### src/rtl/id_ex_stage_reg.sv
// ID/EX pipeline register with load-use hazard detection, branch flush and external hold.
// Define IDEX_STALL_CNT_EN to add a 32-bit stall_cnt output counting effective stall cycles.
module id_ex_stage_reg #(
  parameter int size     = 31,
  parameter int reg_bits = 4
) (
  input  logic              clk,
  input  logic              reset,
  input  logic              hold,
  input  logic              flush,
  input  logic [reg_bits:0] d_rs,
  input  logic [reg_bits:0] d_rt,
  input  logic [reg_bits:0] d_rd,
  input  logic [size:0]     d_rdata1,
  input  logic [size:0]     d_rdata2,
  input  logic [size:0]     d_imm,
  input  logic [size:0]     d_pc4,
  input  logic [8:0]        d_ctrl,
  output logic [reg_bits:0] e_rs,
  output logic [reg_bits:0] e_rt,
  output logic [reg_bits:0] e_rd,
  output logic [size:0]     e_rdata1,
  output logic [size:0]     e_rdata2,
  output logic [size:0]     e_imm,
  output logic [size:0]     e_pc4,
  output logic [8:0]        e_ctrl,
  output logic              e_valid,
  output logic              stall
`ifdef IDEX_STALL_CNT_EN
  ,
  output logic [31:0]       stall_cnt
`endif
);

  // Control word: {reg_write, mem_to_reg, mem_read, mem_write, branch, alu_src, reg_dst, alu_op[1:0]}
  localparam int MemReadBit = 6;

  logic [reg_bits:0] e_rs_q, e_rs_d;
  logic [reg_bits:0] e_rt_q, e_rt_d;
  logic [reg_bits:0] e_rd_q, e_rd_d;
  logic [size:0]     e_rdata1_q, e_rdata1_d;
  logic [size:0]     e_rdata2_q, e_rdata2_d;
  logic [size:0]     e_imm_q, e_imm_d;
  logic [size:0]     e_pc4_q, e_pc4_d;
  logic [8:0]        e_ctrl_q, e_ctrl_d;
  logic              e_valid_q, e_valid_d;

  logic load_use;
  logic bubble;
  logic load;

  // A load in execute whose target is read by decode; $0 is never a real dependency.
  assign load_use = e_valid_q & e_ctrl_q[MemReadBit] & (e_rt_q != '0) &
                    ((e_rt_q == d_rs) | (e_rt_q == d_rt));

  assign stall  = load_use & ~flush;
  assign bubble = flush | (~hold & stall);
  assign load   = ~flush & ~hold & ~stall;

  always_comb begin
    e_rs_d     = e_rs_q;
    e_rt_d     = e_rt_q;
    e_rd_d     = e_rd_q;
    e_rdata1_d = e_rdata1_q;
    e_rdata2_d = e_rdata2_q;
    e_imm_d    = e_imm_q;
    e_pc4_d    = e_pc4_q;
    e_ctrl_d   = e_ctrl_q;
    e_valid_d  = e_valid_q;
    if (load) begin
      e_rs_d     = d_rs;
      e_rt_d     = d_rt;
      e_rd_d     = d_rd;
      e_rdata1_d = d_rdata1;
      e_rdata2_d = d_rdata2;
      e_imm_d    = d_imm;
      e_pc4_d    = d_pc4;
      e_ctrl_d   = d_ctrl;
      e_valid_d  = 1'b1;
    end
    // Bubble data fields simply hold; only control and valid need clearing.
    if (bubble) begin
      e_ctrl_d  = '0;
      e_valid_d = 1'b0;
    end
  end

  always_ff @(posedge clk) begin
    if (reset) begin
      e_rs_q     <= '0;
      e_rt_q     <= '0;
      e_rd_q     <= '0;
      e_rdata1_q <= '0;
      e_rdata2_q <= '0;
      e_imm_q    <= '0;
      e_pc4_q    <= '0;
      e_ctrl_q   <= '0;
      e_valid_q  <= 1'b0;
    end else begin
      e_rs_q     <= e_rs_d;
      e_rt_q     <= e_rt_d;
      e_rd_q     <= e_rd_d;
      e_rdata1_q <= e_rdata1_d;
      e_rdata2_q <= e_rdata2_d;
      e_imm_q    <= e_imm_d;
      e_pc4_q    <= e_pc4_d;
      e_ctrl_q   <= e_ctrl_d;
      e_valid_q  <= e_valid_d;
    end
  end

  assign e_rs     = e_rs_q;
  assign e_rt     = e_rt_q;
  assign e_rd     = e_rd_q;
  assign e_rdata1 = e_rdata1_q;
  assign e_rdata2 = e_rdata2_q;
  assign e_imm    = e_imm_q;
  assign e_pc4    = e_pc4_q;
  assign e_ctrl   = e_ctrl_q;
  assign e_valid  = e_valid_q;

`ifdef IDEX_STALL_CNT_EN
  logic [31:0] stall_cnt_q, stall_cnt_d;

  // Counts only stalls that actually inject a bubble; wraps naturally at 2^32.
  always_comb begin
    stall_cnt_d = stall_cnt_q;
    if (stall & ~hold & ~flush) begin
      stall_cnt_d = stall_cnt_q + 32'd1;
    end
  end

  always_ff @(posedge clk) begin
    if (reset) begin
      stall_cnt_q <= '0;
    end else begin
      stall_cnt_q <= stall_cnt_d;
    end
  end

  assign stall_cnt = stall_cnt_q;
`endif

endmodule

### config.mk
export PLATFORM = ihp-sg13g2
export DESIGN_NAME = id_ex_stage_reg
export DESIGN_NICKNAME = d
export VERILOG_FILES = /design/src/rtl/id_ex_stage_reg.sv
export SDC_FILE = /design/constraint.sdc
export NUM_CORES = 1
export LEC_CHECK = 0
export BUFFER_PORTS_ARGS = -buffer_cell sg13g2_buf_2
export CAP_MARGIN = 5
export CORE_ASPECT_RATIO = 0.8
export CORE_UTILIZATION = 50
export CTS_BUF_LIST = sg13g2_buf_8
export DETAILED_ROUTE_END_ITERATION = 8
export GPL_ROUTABILITY_DRIVEN = 0
export PLACE_DENSITY = 0.79
export RECOVER_POWER = 50
export SYNTH_ARGS = -nofsm -noshare
export SYNTH_HDL_FRONTEND = slang
export SYNTH_SLANG_ARGS = --single-unit
### constraint.sdc
create_clock -name clk -period 1.1 [get_ports clk]
set_input_delay 0.055 -clock clk [delete_from_list [all_inputs] [get_ports clk]]
set_output_delay 0.055 -clock clk [all_outputs]
set_load 0.005 [all_outputs]
==> results of run 1 <==
-- timing repair --
item / CTS / global route
endpoints found under the setup margin: 154 / 154
pin swaps: 152 / 107
hold buffers: 119 / 2
hold endpoints to repair: 118 / 2
resized for setup: 131 / 56
setup buffers: 24 / 26
-- worst max path at each step --
stage / startpoint / slack (ns) / to / depth (start not counted)
2_1_floorplan: e_rt[4]$_SDFFE_PP0P_ / 0.002 / e_imm[0]$_SDFFE_PP0P_ / 8
3_3_place_gp: e_rt[1]$_SDFFE_PP0P_ / -0.13 / e_ctrl[0]$_SDFFE_PP0P_ / 8
3_5_place_dp: e_rt[4]$_SDFFE_PP0P_ / -0.48 / e_imm[20]$_SDFFE_PP0P_ / 9
4_1_cts: e_rt[3]$_SDFFE_PP0P_ / -0.24 / e_rdata2[11]$_SDFFE_PP0P_ / 11
5_1_grt: e_rt[3]$_SDFFE_PP0P_ / -0.36 / e_pc4[21]$_SDFFE_PP0P_ / 10
6_report: e_rt[3]$_SDFFE_PP0P_ / -0.30 / e_rdata1[3]$_SDFFE_PP0P_ / 10
-- layer usage --
| layer | vias to the layer above | part of all wire (%) | global-route usage [%] |
|---|---|---|---|
| Metal1 | 6252 | - | - |
| Metal2 | 6414 | 50 | 38.3 |
| Metal3 | 1004 | 40 | 21.4 |
| Metal4 | 12 | 9.9 | 1.09 |
| Metal5 | - | 0.16 | 0 |
-- worst register-to-register path, stage delays in order (launching register included) --
cell	delay (ns)
sg13g2_dfrbpq_2	0.20
sg13g2_xor2_1	0.16
sg13g2_nor3_2	0.06
sg13g2_a22oi_1	0.14
sg13g2_buf_8	0.14
sg13g2_buf_1	0.09
sg13g2_buf_8	0.08
sg13g2_buf_4	0.10
sg13g2_buf_8	0.08
sg13g2_nand3b_1	0.08
sg13g2_nand4_1	0.12
-- synthesized netlist by cell type --
cell / n
sg13g2_xor2_1: 10
sg13g2_nor2b_1: 143
sg13g2_nand3b_1: 144
sg13g2_nand4_1: 414
sg13g2_nor2_2: 2
sg13g2_nor2_1: 4
sg13g2_dfrbpq_1: 153
sg13g2_buf_2: 32
sg13g2_a21oi_1: 2
sg13g2_inv_2: 1
sg13g2_and3_2: 5
sg13g2_a22oi_1: 6
sg13g2_buf_4: 3
sg13g2_nand3_1: 23
sg13g2_or2_1: 1
sg13g2_o21ai_1: 10
sg13g2_buf_8: 20
sg13g2_nor3_1: 1
sg13g2_buf_16: 12
sg13g2_a21o_1: 1
sg13g2_inv_1: 1
sg13g2_tiehi: 1
sg13g2_nand2_1: 143
sg13g2_buf_1: 96
sg13g2_nor3_2: 2
-- state kept, by name, indices dropped and copies added, names as in the netlist --
| name | cells |
|---|---|
| e_imm | 32 |
| e_ctrl | 9 |
| e_pc4 | 32 |
| e_valid | 1 |
| e_rdata2 | 32 |
| e_rs | 5 |
| e_rt | 5 |
| e_rd | 5 |
| e_rdata1 | 32 |
-- cell type report --
cell class              instances  share of cell area, %
flip-flops and latches        153                   25.3
clock inverters                 7                  0.129
multi-input cells             911                   31.7
inverters                       2                 0.0428
repair buffers                775                   35.2
clock buffers                  49                   3.90
tie cells                     153                   3.74
-- cells in the final DEF, fill, tap and decap left out, types with 2 or more instances in the layout --
cell	instances
sg13g2_xor2_1	10
sg13g2_and3_2	5
sg13g2_nand3_1	23
sg13g2_dfrbpq_2	5
sg13g2_nand2_1	143
sg13g2_nor2b_1	143
sg13g2_nand4_1	414
sg13g2_dfrbpq_1	148
sg13g2_dlygate4sd3_1	121
sg13g2_buf_4	21
sg13g2_nor3_2	2
sg13g2_buf_2	287
sg13g2_buf_16	38
sg13g2_inv_1	8
sg13g2_buf_1	210
sg13g2_tiehi	153
sg13g2_a22oi_1	6
sg13g2_nand3b_1	144
sg13g2_o21ai_1	10
sg13g2_nor2_1	3
sg13g2_nor2_2	3
sg13g2_buf_8	147
-- stage by stage --
step / cells / instance area [sq um] / setup TNS (ns) / setup slack [ns] / power [W]
after floorplan: 1382 / 20000 / 0 / 0.00211 / 0.00962
after global placement: 1824 / 24500 / -13.96 / -0.133 / 0.0106
after detailed placement: 1837 / 24600 / -29.18 / -0.478 / 0.0107
after CTS: 2033 / 29300 / -21.08 / -0.239 / 0.0164
after global routing: 2050 / 29700 / -36.74 / -0.361 / 0.0171
final: 2050 / 29700 / -29.35 / -0.302 / 0.0167
-- power breakdown --
group | switching [W] | internal (W)
combinational | 0.00135 | 0.00185
clock | 0.00191 | 0.00328
sequential | 0.000183 | 0.00810
total | 0.00344 | 0.0132
-- logic make-up after synthesis --
family	count (synthesis)	synth area share [%]
flops	153	39.6
buf+inv	165	10.9
xor+xnor	10	0.766
other cells	1	0.0383
compound gates	19	0.986
simple gates	882	47.8
==> results.txt, run 1 <==
----------------------------------------------------
[Global route]
  Maximum number of pins on one net before global-route repair ... 17
  Vias in the first global route ... 12,900
  Remaining global-route overflow ... 0
  Global-route wire length before repair ... 92,900 microns
  Number of antenna violations at the first check in global routing ... 0
  Overall routing resource usage ... 14.7%

[Cells and area]
  Share of final-layout standard cells stronger than drive strength 1 ... 24.9%
  # fillers ... 1,379
  Final design utilization ... 80.3%
  Final-stage net count ... 2,201
  Multi-input gate area ... 0.00939 sq mm
  Total area of sequential cells ... 0.00750 sq mm
  Antenna Cells ... 0
  Area grow syn2layout ... 56.6%

[Timing]
  Final min period ... 1.40 ns
  FMAX ... 713 MHz
  Final worst setup slack ... -0.302 ns
  Number of endpoints failing setup at the final stage ... 154
  Post-route fraction of the period consumed by the critical path ... 127%
  Worst slew margin ... 88.4%
  Number of max-fanout violations in the final report ... 1
  Worst Tran Pin Value ... 0.291 ns
  Clock Skew ... 0.00562 ns
  Setup repair after global routing missed its margin ... yes
  Final Hold Fails ... 0
  Slew Viols, Final ... 0
  Hold slack final ... 0.00482 ns

[Routing]
  Amount of wire on Metal3 after detailed routing ... 25,800 microns
  Total wire length after detailed routing ... 64,300 microns
  Drc violations ... 0
  Via-per-instance ratio ... 6.67
  WL/cell ... 31.4 microns
  Wire length on Metal2 ... 32,000 microns
  Initial detailed-routing violation count ... 1,146
  TritonRoute pass-1 iters ... 5
  Vias ... 13,700
  Post-route antenna net violation count ... 0
  Total Metal4 wirelength after detailed routing ... 6390 microns

[Yosys]
  Fraction of the yosys area taken by sequential cells ... 39.6%
  Area share of the largest cell type after synthesis ... 39.6%
  Ys Warns ... 1
  Synthesized area ... 0.0189 sq mm
  Cell count after synthesis ... 1,230
  Top cells by area, synth ... sg13g2_dfrbpq_1 40%, sg13g2_nand4_1 24%, sg13g2_nand3b_1 9.7%, sg13g2_nor2b_1 6.9%, sg13g2_nand2_1 5.5%
  Leading area contributor after synthesis ... sg13g2_dfrbpq_1
  #FFs+latches synth ... 153
  Post-synthesis average cell area ... 15.4 sq um
  Unique cell type count in the Yosys netlist ... 25

[Critical path]
  Data required time at the worst endpoint ... 1.26 ns
  Worst Reg-to-Reg Cells ... 10
  Top fanout value on the critical path ... 8
  RR Endpoint ... e_rdata1[3]$_SDFFE_PP0P_
  Critical path launch point type ... register
  Critical path data arrival time ... 1.56 ns
  Cell at the slowest stage of the critical path ... sg13g2_dfrbpq_2
  Worst flop-to-flop path startpoint ... e_rt[3]$_SDFFE_PP0P_
  Most common cell on crit path ... sg13g2_buf_8
  WS Path Type ... reg2reg
  Worst path bufs/invs ... 5
  Crit path cell chain ... xor2_1 -> nor3_2 -> a22oi_1 -> buf_8 -> buf_1 -> buf_8 -> buf_4 -> buf_8 -> nand3b_1 -> nand4_1
  Slowest stage delay, CP ... 0.20 ns
  Endpoint kind of the worst setup timing path ... register
  Kind of cell adding the most delay to the critical path ... buffers and inverters
  Slack of the worst reg-to-reg path ... -0.30 ns

[Clock tree]
  Root buffer cell ... sg13g2_buf_8
  CTS sink cnt ... 153
  Number of buffers created by CTS ... 49
  Maximum level of the CTS H-tree ... 5
  Clock slew at reported path FFs ... 0.03 ns
  Clock tree from TritonCTS ... built
  Insertion delay to the later sink of the worst-skew pair ... 0.30 ns
  Clock Path Buffers ... 3

[Die]
  Die Outline Area ... 0.0528 sq mm
  Floorplan die width ... 253 microns
  Initial core utilization ... 51.3%
  Number of tap instances ... 0
  Row Count ... 45
  DIE HEIGHT ... 209 microns
  Number of top-level pins ... 310
  Area of the core ... 0.0369 sq mm

[Place]
  Count of buffers from port buffering ... 309
  HPWL reported at the end of detailed placement ... 42,400 microns

[Outcome]
  Violations in the final reports ... fanout limit, setup timing
  Outcome ... complete, but fails checks

[Power and ir drop]
  Peak supply drop ... 9.95 mV
  Power density over the cells ... 562 mW/mm^2
  Static leakage power ... 759 nW

[Worst hold path]
  Hold Crit Depth ... 3
  Worst min-delay path class ... in2reg
  Hold Crit Endpoint ... e_pc4[8]$_SDFFE_PP0P_
  Startpoint of the lowest-slack hold path ... d_pc4[8]

[Run]
  Max-Cap Viols ... 0

----------------------------------------------------
(Power assumes the default switching activity.)
==> run 2: changes to the inputs <==
--- a/config.mk
+++ b/config.mk
@@ -8,8 +8,10 @@
 export BUFFER_PORTS_ARGS = -buffer_cell sg13g2_buf_2
 export CAP_MARGIN = 5
 export CORE_ASPECT_RATIO = 0.8
+export CORE_MARGIN = 30
 export CORE_UTILIZATION = 50
 export CTS_BUF_LIST = sg13g2_buf_8
+export CTS_CLUSTER_DIAMETER = 200
 export DETAILED_ROUTE_END_ITERATION = 8
 export GPL_ROUTABILITY_DRIVEN = 0
 export PLACE_DENSITY = 0.79
==> run 2 against run 1 <==
  * The run still ends with fanout limit, setup timing unresolved
  * First-iteration DRC count increased by 11%
  * Final area decreased by 0.47%
  * Routed wire length increased by 5.5%
  * Highest routed layer unchanged
  * Clock power about the same
  * Final cell count increased by 0.63%
  * Worst hold slack improved by 0.0096 ns
==> results.txt, run 2 (synthesis results as in run 1) <==
----------------------------------------------------
[Critical path]
  Critical path data arrival time ... 1.57 ns (about the same)
  Worst Reg-to-Reg Cells ... 10 (unchanged)
  Data required time at the worst endpoint ... 1.24 ns (-0.02 ns)
  Critical path launch point type ... register
  RR Endpoint ... e_rdata2[27]$_SDFFE_PP0P_
  WS Path Type ... reg2reg
  Top fanout value on the critical path ... 7 (-1)
  Endpoint kind of the worst setup timing path ... register
  Worst flop-to-flop path startpoint ... e_rt[3]$_SDFFE_PP0P_
  Slack of the worst reg-to-reg path ... -0.33 ns (-0.03 ns)

[Cells and area]
  Area grow syn2layout ... 55.8%
  Final-stage net count ... 2,214 (+0.59%)
  Antenna Cells ... 0 (unchanged)
  Most frequent cells in the layout ... 414 x sg13g2_nand4_1, 300 x sg13g2_buf_2, 202 x sg13g2_buf_1
  Final design utilization ... 80.0% (-0.37 points)
  Cell Count, Final, Fillers Out ... 2,063 (+0.63%)
  Share of final-layout standard cells stronger than drive strength 1 ... 24.7% (-0.16 points)
  Most common cell after layout, fill and taps aside ... sg13g2_nand4_1
  Area of all placed cells without fillers ... 0.0295 sq mm (-0.47%)

[Routing]
  Drc violations ... 0 (unchanged)
  Initial detailed-routing violation count ... 1,269 (+11%)
  Post-route antenna net violation count ... 0 (unchanged)
  WL/cell ... 32.9 microns (+4.8%)
  Total wire length after detailed routing ... 67,800 microns (+5.5%)
  TritonRoute pass-1 iters ... 5 (unchanged)
  Vias ... 13,800 (+0.61%)
  Via-per-instance ratio ... 6.67 (about the same)

[Die]
  Area of the core ... 0.0369 sq mm (unchanged)
  Row Count ... 45 (unchanged)
  Die Outline Area ... 0.0650 sq mm (+23%)
  DIE HEIGHT ... 234 microns (+12%)
  Floorplan die width ... 278 microns (+9.9%)
  Initial core utilization ... 51.3% (unchanged)
  Number of tap instances ... 0 (unchanged)
  Number of top-level pins ... 310 (unchanged)

[Global route]
  Overall routing resource usage ... 12.9% (-1.8 points)
  Remaining global-route overflow ... 0 (unchanged)
  Number of antenna violations at the first check in global routing ... 0 (unchanged)
  Maximum number of pins on one net before global-route repair ... 17 (unchanged)
  Global-route wire length before repair ... 96,900 microns (+4.3%)
  Vias in the first global route ... 12,900 (+0.61%)

[Timing]
  Worst Tran Pin Value ... 0.209 ns (-0.0819 ns)
  Final worst setup slack ... -0.327 ns (-0.0250 ns)
  Number of endpoints failing setup at the final stage ... 154 (unchanged)
  Number of max-fanout violations in the final report ... 1 (unchanged)
  FMAX ... 701 MHz (-1.8%)
  Final min period ... 1.43 ns (+0.0250 ns)
  Setup repair after global routing missed its margin ... yes
  Clock Skew ... 0.00635 ns (+0.000734 ns)
  Post-route fraction of the period consumed by the critical path ... 130% (+2.3 points)
  Slew Viols, Final ... 0 (unchanged)
  Final Hold Fails ... 0 (unchanged)
  Worst slew margin ... 91.7% (+3.3 points)

[Run]
  Max-Cap Viols ... 0 (unchanged)

[Worst hold path]
  Hold Crit Endpoint ... e_rdata2[21]$_SDFFE_PP0P_
  Hold Crit Depth ... 3 (unchanged)
  Worst min-delay path class ... in2reg
  Startpoint of the lowest-slack hold path ... d_rdata2[21]

[Clock tree]
  Clock slew at reported path FFs ... 0.03 ns (about the same)
  Clock Path Buffers ... 3 (unchanged)
  Number of buffers created by CTS ... 49 (unchanged)
  Maximum level of the CTS H-tree ... 5 (unchanged)
  Insertion delay to the later sink of the worst-skew pair ... 0.31 ns (about the same)
  CTS sink cnt ... 153 (unchanged)
  Clock tree from TritonCTS ... built
  Root buffer cell ... sg13g2_buf_8

[Place]
  Cell area after placement ... 0.0248 sq mm (+0.82%)
  Cell total after placement ... 1,848 (+0.60%)
  Count of buffers from port buffering ... 309 (unchanged)
  Setup slack after placement ... -0.311 ns (+0.167 ns)
  HPWL reported at the end of detailed placement ... 46,400 microns (+9.2%)

[Power and ir drop]
  Total power ... 0.0166 W (-0.33%)
  Power density over the cells ... 563 mW/mm^2 (+0.14%)
  Static leakage power ... 760 nW (about the same)
  Peak supply drop ... 9.43 mV (-5.2%)

[Outcome]
  Violations in the final reports ... fanout limit, setup timing
  Outcome ... complete, but fails checks

----------------------------------------------------
-- run 2: cell count changes in the layout (fill, tap and decap cells not counted) --
cell | previous run | this run
sg13g2_dlygate4sd3_1 | 121 | 141
sg13g2_a21oi_2 | 1 | 0
sg13g2_nor2_1 | 3 | 4
sg13g2_nor2_2 | 3 | 2
sg13g2_buf_8 | 147 | 146
sg13g2_buf_16 | 38 | 27
sg13g2_a21oi_1 | 1 | 2
sg13g2_nor3_1 | 1 | 0
sg13g2_buf_1 | 210 | 202
sg13g2_nor3_2 | 2 | 3
sg13g2_buf_2 | 287 | 300
-- run 2: stage by stage --
stage | setup TNS, ns | hold slack (ns)
after floorplan | 0 | 0.163
after global placement | -14.09 | 0.230
after detailed placement | -20.54 | 0.243
after CTS | -27.70 | 0.00344
after global routing | -40.39 | 0.00846
final | -32.94 | 0.0144
-- run 2: power breakdown --
part           switching, W  total, W  internal [W]
logic               0.00136   0.00316       0.00180
clock network       0.00190   0.00518       0.00328
registers          0.000172   0.00827       0.00810
total               0.00343    0.0166        0.0132
-- run 2: how the worst max path moves through the flow --
stage,slack (ns),to,from,cells past startpoint
floorplan,0.002,e_imm[0]$_SDFFE_PP0P_,e_rt[4]$_SDFFE_PP0P_,8
global placement,-0.15,e_pc4[4]$_SDFFE_PP0P_,e_rt[1]$_SDFFE_PP0P_,8
CTS,-0.24,stall,e_rt[3]$_SDFFE_PP0P_,8
detailed placement,-0.31,e_rdata1[5]$_SDFFE_PP0P_,e_rt[1]$_SDFFE_PP0P_,9
finish,-0.33,e_rdata2[27]$_SDFFE_PP0P_,e_rt[3]$_SDFFE_PP0P_,10
global route,-0.36,e_rdata2[27]$_SDFFE_PP0P_,e_rt[3]$_SDFFE_PP0P_,10
-- run 2: layer usage --
layer / wire length (microns) / vias to the layer above / global-route usage, %
Metal5: 40 / - / 0
Metal4: 5630 / 10 / 0.874
Metal3: 27900 / 901 / 19.2
Metal2: 34200 / 6560 / 33.0
Metal1: - / 6294 / -
-- run 2: worst max-delay path, cell delays in order, from the launching register on --
cell,delay (ns)
sg13g2_dfrbpq_2,0.20
sg13g2_xor2_1,0.15
sg13g2_nor3_2,0.06
sg13g2_a22oi_1,0.17
sg13g2_buf_2,0.14
sg13g2_buf_8,0.09
sg13g2_buf_16,0.08
sg13g2_buf_16,0.07
sg13g2_buf_16,0.07
sg13g2_nand3b_1,0.07
sg13g2_nand4_1,0.16
-- run 2: layout make-up --
cell class	count	area (sq um)
timing repair buffer	788	10300
multi-input combinational	911	9380
clock inverter	7	38.1
sequential	153	7500
inverter	2	12.7
tie	153	1110
fill	1404	7390
clock buffer	49	1160
-- run 2: timing repair --
action	CTS	global route
resized for setup	42	80
pin swaps	27	185
hold buffers	141	0
setup endpoints to repair	154	154
hold endpoints to repair	141	0
setup buffers	9	9
==> run 3: changes to the inputs <==
--- a/config.mk
+++ b/config.mk
@@ -19,3 +19,4 @@
 export SYNTH_ARGS = -nofsm -noshare
 export SYNTH_HDL_FRONTEND = slang
 export SYNTH_SLANG_ARGS = --single-unit
+export TNS_END_PERCENT = 50
==> run 3 against run 2 <==
  * The run still ends with fanout limit, setup timing unresolved
  * Combinational power fell by 1%
  * Sequential share of layout area rose by 0.13 points
  * Non-clock buffer count rose by 1
  * Critical path type unchanged
  * Core utilization fell by 0.39 points
  * Global-route usage barely moved
  * Via count fell by 0.60%
  * Largest power group unchanged
  * Final cell count barely moved
  * Largest cell class unchanged
  * Fmax rose by 2.8%
  * Clock power barely moved
  * First-iteration DRC count rose by 2.0%
  * Critical path depth did not move
==> results.txt, run 3 (synthesis results as in run 1) <==
----------------------------------------------------
[Outcome]
  Outcome ... complete, but fails checks
  Violations in the final reports ... fanout limit, setup timing

[Clock tree]
  Maximum level of the CTS H-tree ... 5 (unchanged)
  Insertion delay to the later sink of the worst-skew pair ... 0.31 ns (about the same)
  Root buffer cell ... sg13g2_buf_8
  Clock slew at reported path FFs ... 0.03 ns (about the same)
  Number of buffers created by CTS ... 49 (unchanged)
  Clock tree from TritonCTS ... built
  Clock Path Buffers ... 3 (unchanged)
  CTS sink cnt ... 153 (unchanged)

[Worst hold path]
  Worst min-delay path class ... in2reg

[Routing]
  TritonRoute pass-1 iters ... 5 (unchanged)
  Post-route antenna net violation count ... 0 (unchanged)
  Via-per-instance ratio ... 6.63 (-0.64%)
  Vias ... 13,700 (-0.60%)
  Drc violations ... 0 (unchanged)
  Initial detailed-routing violation count ... 1,294 (+2.0%)
  WL/cell ... 32.5 microns (-1.0%)
  Total wire length after detailed routing ... 67,100 microns (-0.98%)

[Power and ir drop]
  Combinational group share of total power ... 18.8% (-0.2 points)
  Clock share of power ... 31.3% (about the same)
  Switching Share ... 20.6% (-0.031 points)
  Cell-internal power ... 0.0132 W (-0.24%)
  Switching Power ... 0.00342 W (-0.42%)
  Static leakage power ... 765 nW (+0.72%)
  Flop pwr share ... 49.9% (about the same)
  Peak supply drop ... 9.63 mV (+2.2%)
  Power density over the cells ... 564 mW/mm^2 (+0.22%)

[Die]
  Row Count ... 45 (unchanged)
  Area of the core ... 0.0369 sq mm (unchanged)
  Die Outline Area ... 0.0650 sq mm (unchanged)
  Number of tap instances ... 0 (unchanged)
  Number of top-level pins ... 310 (unchanged)
  Initial core utilization ... 51.3% (unchanged)
  Floorplan die width ... 278 microns (unchanged)
  DIE HEIGHT ... 234 microns (unchanged)

[Critical path]
  Cell at the slowest stage of the critical path ... sg13g2_dfrbpq_2
  Slowest stage delay, CP ... 0.20 ns (about the same)
  Critical path data arrival time ... 1.53 ns (-0.04 ns)
  Crit path cell chain ... xor2_1 -> nor3_2 -> a22oi_1 -> buf_2 -> buf_8 -> buf_16 -> buf_16 -> buf_16 -> nand4_1 -> nand4_1
  Kind of cell adding the most delay to the critical path ... buffers and inverters
  Top fanout value on the critical path ... 7 (unchanged)
  Critical path launch point type ... register
  WS Path Type ... reg2reg
  Most common cell on crit path ... sg13g2_buf_16
  Data required time at the worst endpoint ... 1.24 ns (about the same)
  Endpoint kind of the worst setup timing path ... register
  Worst path bufs/invs ... 5 (unchanged)

[Global route]
  Global-route wire length before repair ... 96,900 microns (about the same)
  Overall routing resource usage ... 12.9% (about the same)
  Vias in the first global route ... 12,900 (-0.054%)
  Number of antenna violations at the first check in global routing ... 0 (unchanged)
  Maximum number of pins on one net before global-route repair ... 17 (unchanged)
  Remaining global-route overflow ... 0 (unchanged)

[Timing]
  Number of max-fanout violations in the final report ... 1 (unchanged)
  Setup repair after global routing missed its margin ... yes
  Final worst setup slack ... -0.288 ns (+0.0385 ns)
  Number of endpoints failing setup at the final stage ... 154 (unchanged)
  Worst slew margin ... 91.8% (+0.10 points)
  Clock Skew ... 0.00717 ns (+0.000817 ns)
  Slew Viols, Final ... 0 (unchanged)
  Final min period ... 1.39 ns (-0.0385 ns)
  FMAX ... 720 MHz (+2.8%)
  Post-route fraction of the period consumed by the critical path ... 126% (-3.5 points)
  TNS Setup ... -27.24 ns (+5.70 ns)
  Worst Tran Pin Value ... 0.207 ns (-0.00253 ns)
  Final Hold Fails ... 0 (unchanged)

[Cells and area]
  Final-stage net count ... 2,215 (+0.045%)
  Share of final-layout standard cells stronger than drive strength 1 ... 24.7% (about the same)
  Most frequent cells in the layout ... 414 x sg13g2_nand4_1, 306 x sg13g2_buf_2, 203 x sg13g2_buf_1
  Area grow syn2layout ... 55.1%
  Most common cell after layout, fill and taps aside ... sg13g2_nand4_1
  Final design utilization ... 79.6% (-0.39 points)
  Antenna Cells ... 0 (unchanged)

[Run]
  Max-Cap Viols ... 0 (unchanged)

[Place]
  Count of buffers from port buffering ... 309 (unchanged)
  HPWL reported at the end of detailed placement ... 46,400 microns (unchanged)

----------------------------------------------------
## run 3: metal layers
metal   wire length (microns)  global-route usage, %  vias to the layer above  part of all wire (%)
Metal5                    109                      0                        -                  0.16
Metal4                   5650                  0.854                       12                   8.4
Metal3                  27700                   19.2                      886                    41
Metal2                  33700                   33.1                     6492                    50
Metal1                      -                      -                     6293                     -
## run 3: worst paths after layout
check	start	endpoint	slack [ns]	cells past startpoint
min	d_rdata2[21]	e_rdata2[21]$_SDFFE_PP0P_	0.02	3
max	e_rt[0]$_SDFFE_PP0P_	e_rdata2[27]$_SDFFE_PP0P_	-0.29	10
max reg2reg	e_rt[0]$_SDFFE_PP0P_	e_rdata2[27]$_SDFFE_PP0P_	-0.29	10
min reg2reg	e_ctrl[8]$_SDFFE_PP0P_	e_ctrl[8]$_SDFFE_PP0P_	0.31	2
## run 3: final cells by class
cell class,instances,area [sq um]
clock buffer,49,1160
clock inverter,7,38.1
fill,1419,7540
inverter,2,12.7
multi-input combinational,911,9380
sequential,153,7500
tie,153,1110
timing repair buffer,789,10200
## run 3: power by group through the flow
stage | registers, W | clock network [W] | logic [W]
finish | 0.00827 | 0.00518 | 0.00312
global route | 0.00830 | 0.00544 | 0.00332
CTS | 0.00826 | 0.00515 | 0.00280
detailed placement | 0.00831 | 0 | 0.00240
global placement | 0.00830 | 0 | 0.00234
floorplan | 0.00828 | 0 | 0.00133
## run 3: metrics by stage
step	cells	setup WS [ns]	hold slack, ns	area, sq um	total power, W
2_1_floorplan	1382	0.00211	0.163	20000	0.00962
3_3_place_gp	1845	-0.154	0.230	24800	0.0106
3_5_place_dp	1848	-0.311	0.243	24800	0.0107
4_1_cts	2054	-0.240	0.00344	28600	0.0162
5_1_grt	2064	-0.324	0.0126	29400	0.0171
6_report	2064	-0.288	0.0193	29400	0.0166
## run 3: tightest hold or removal path, cell delays in order
cell and delay [ns]:
sg13g2_buf_2 0.08, sg13g2_nand4_1 0.06, sg13g2_nand4_1 0.08
## run 3: repair_timing
action / in CTS / in global routing
pin swaps: 23 / 168
setup buffers: 9 / 10
endpoints found under the hold margin: 141 / 0
resized for setup: 42 / 70
setup endpoints to repair: 154 / 154
hold buffers: 141 / 0
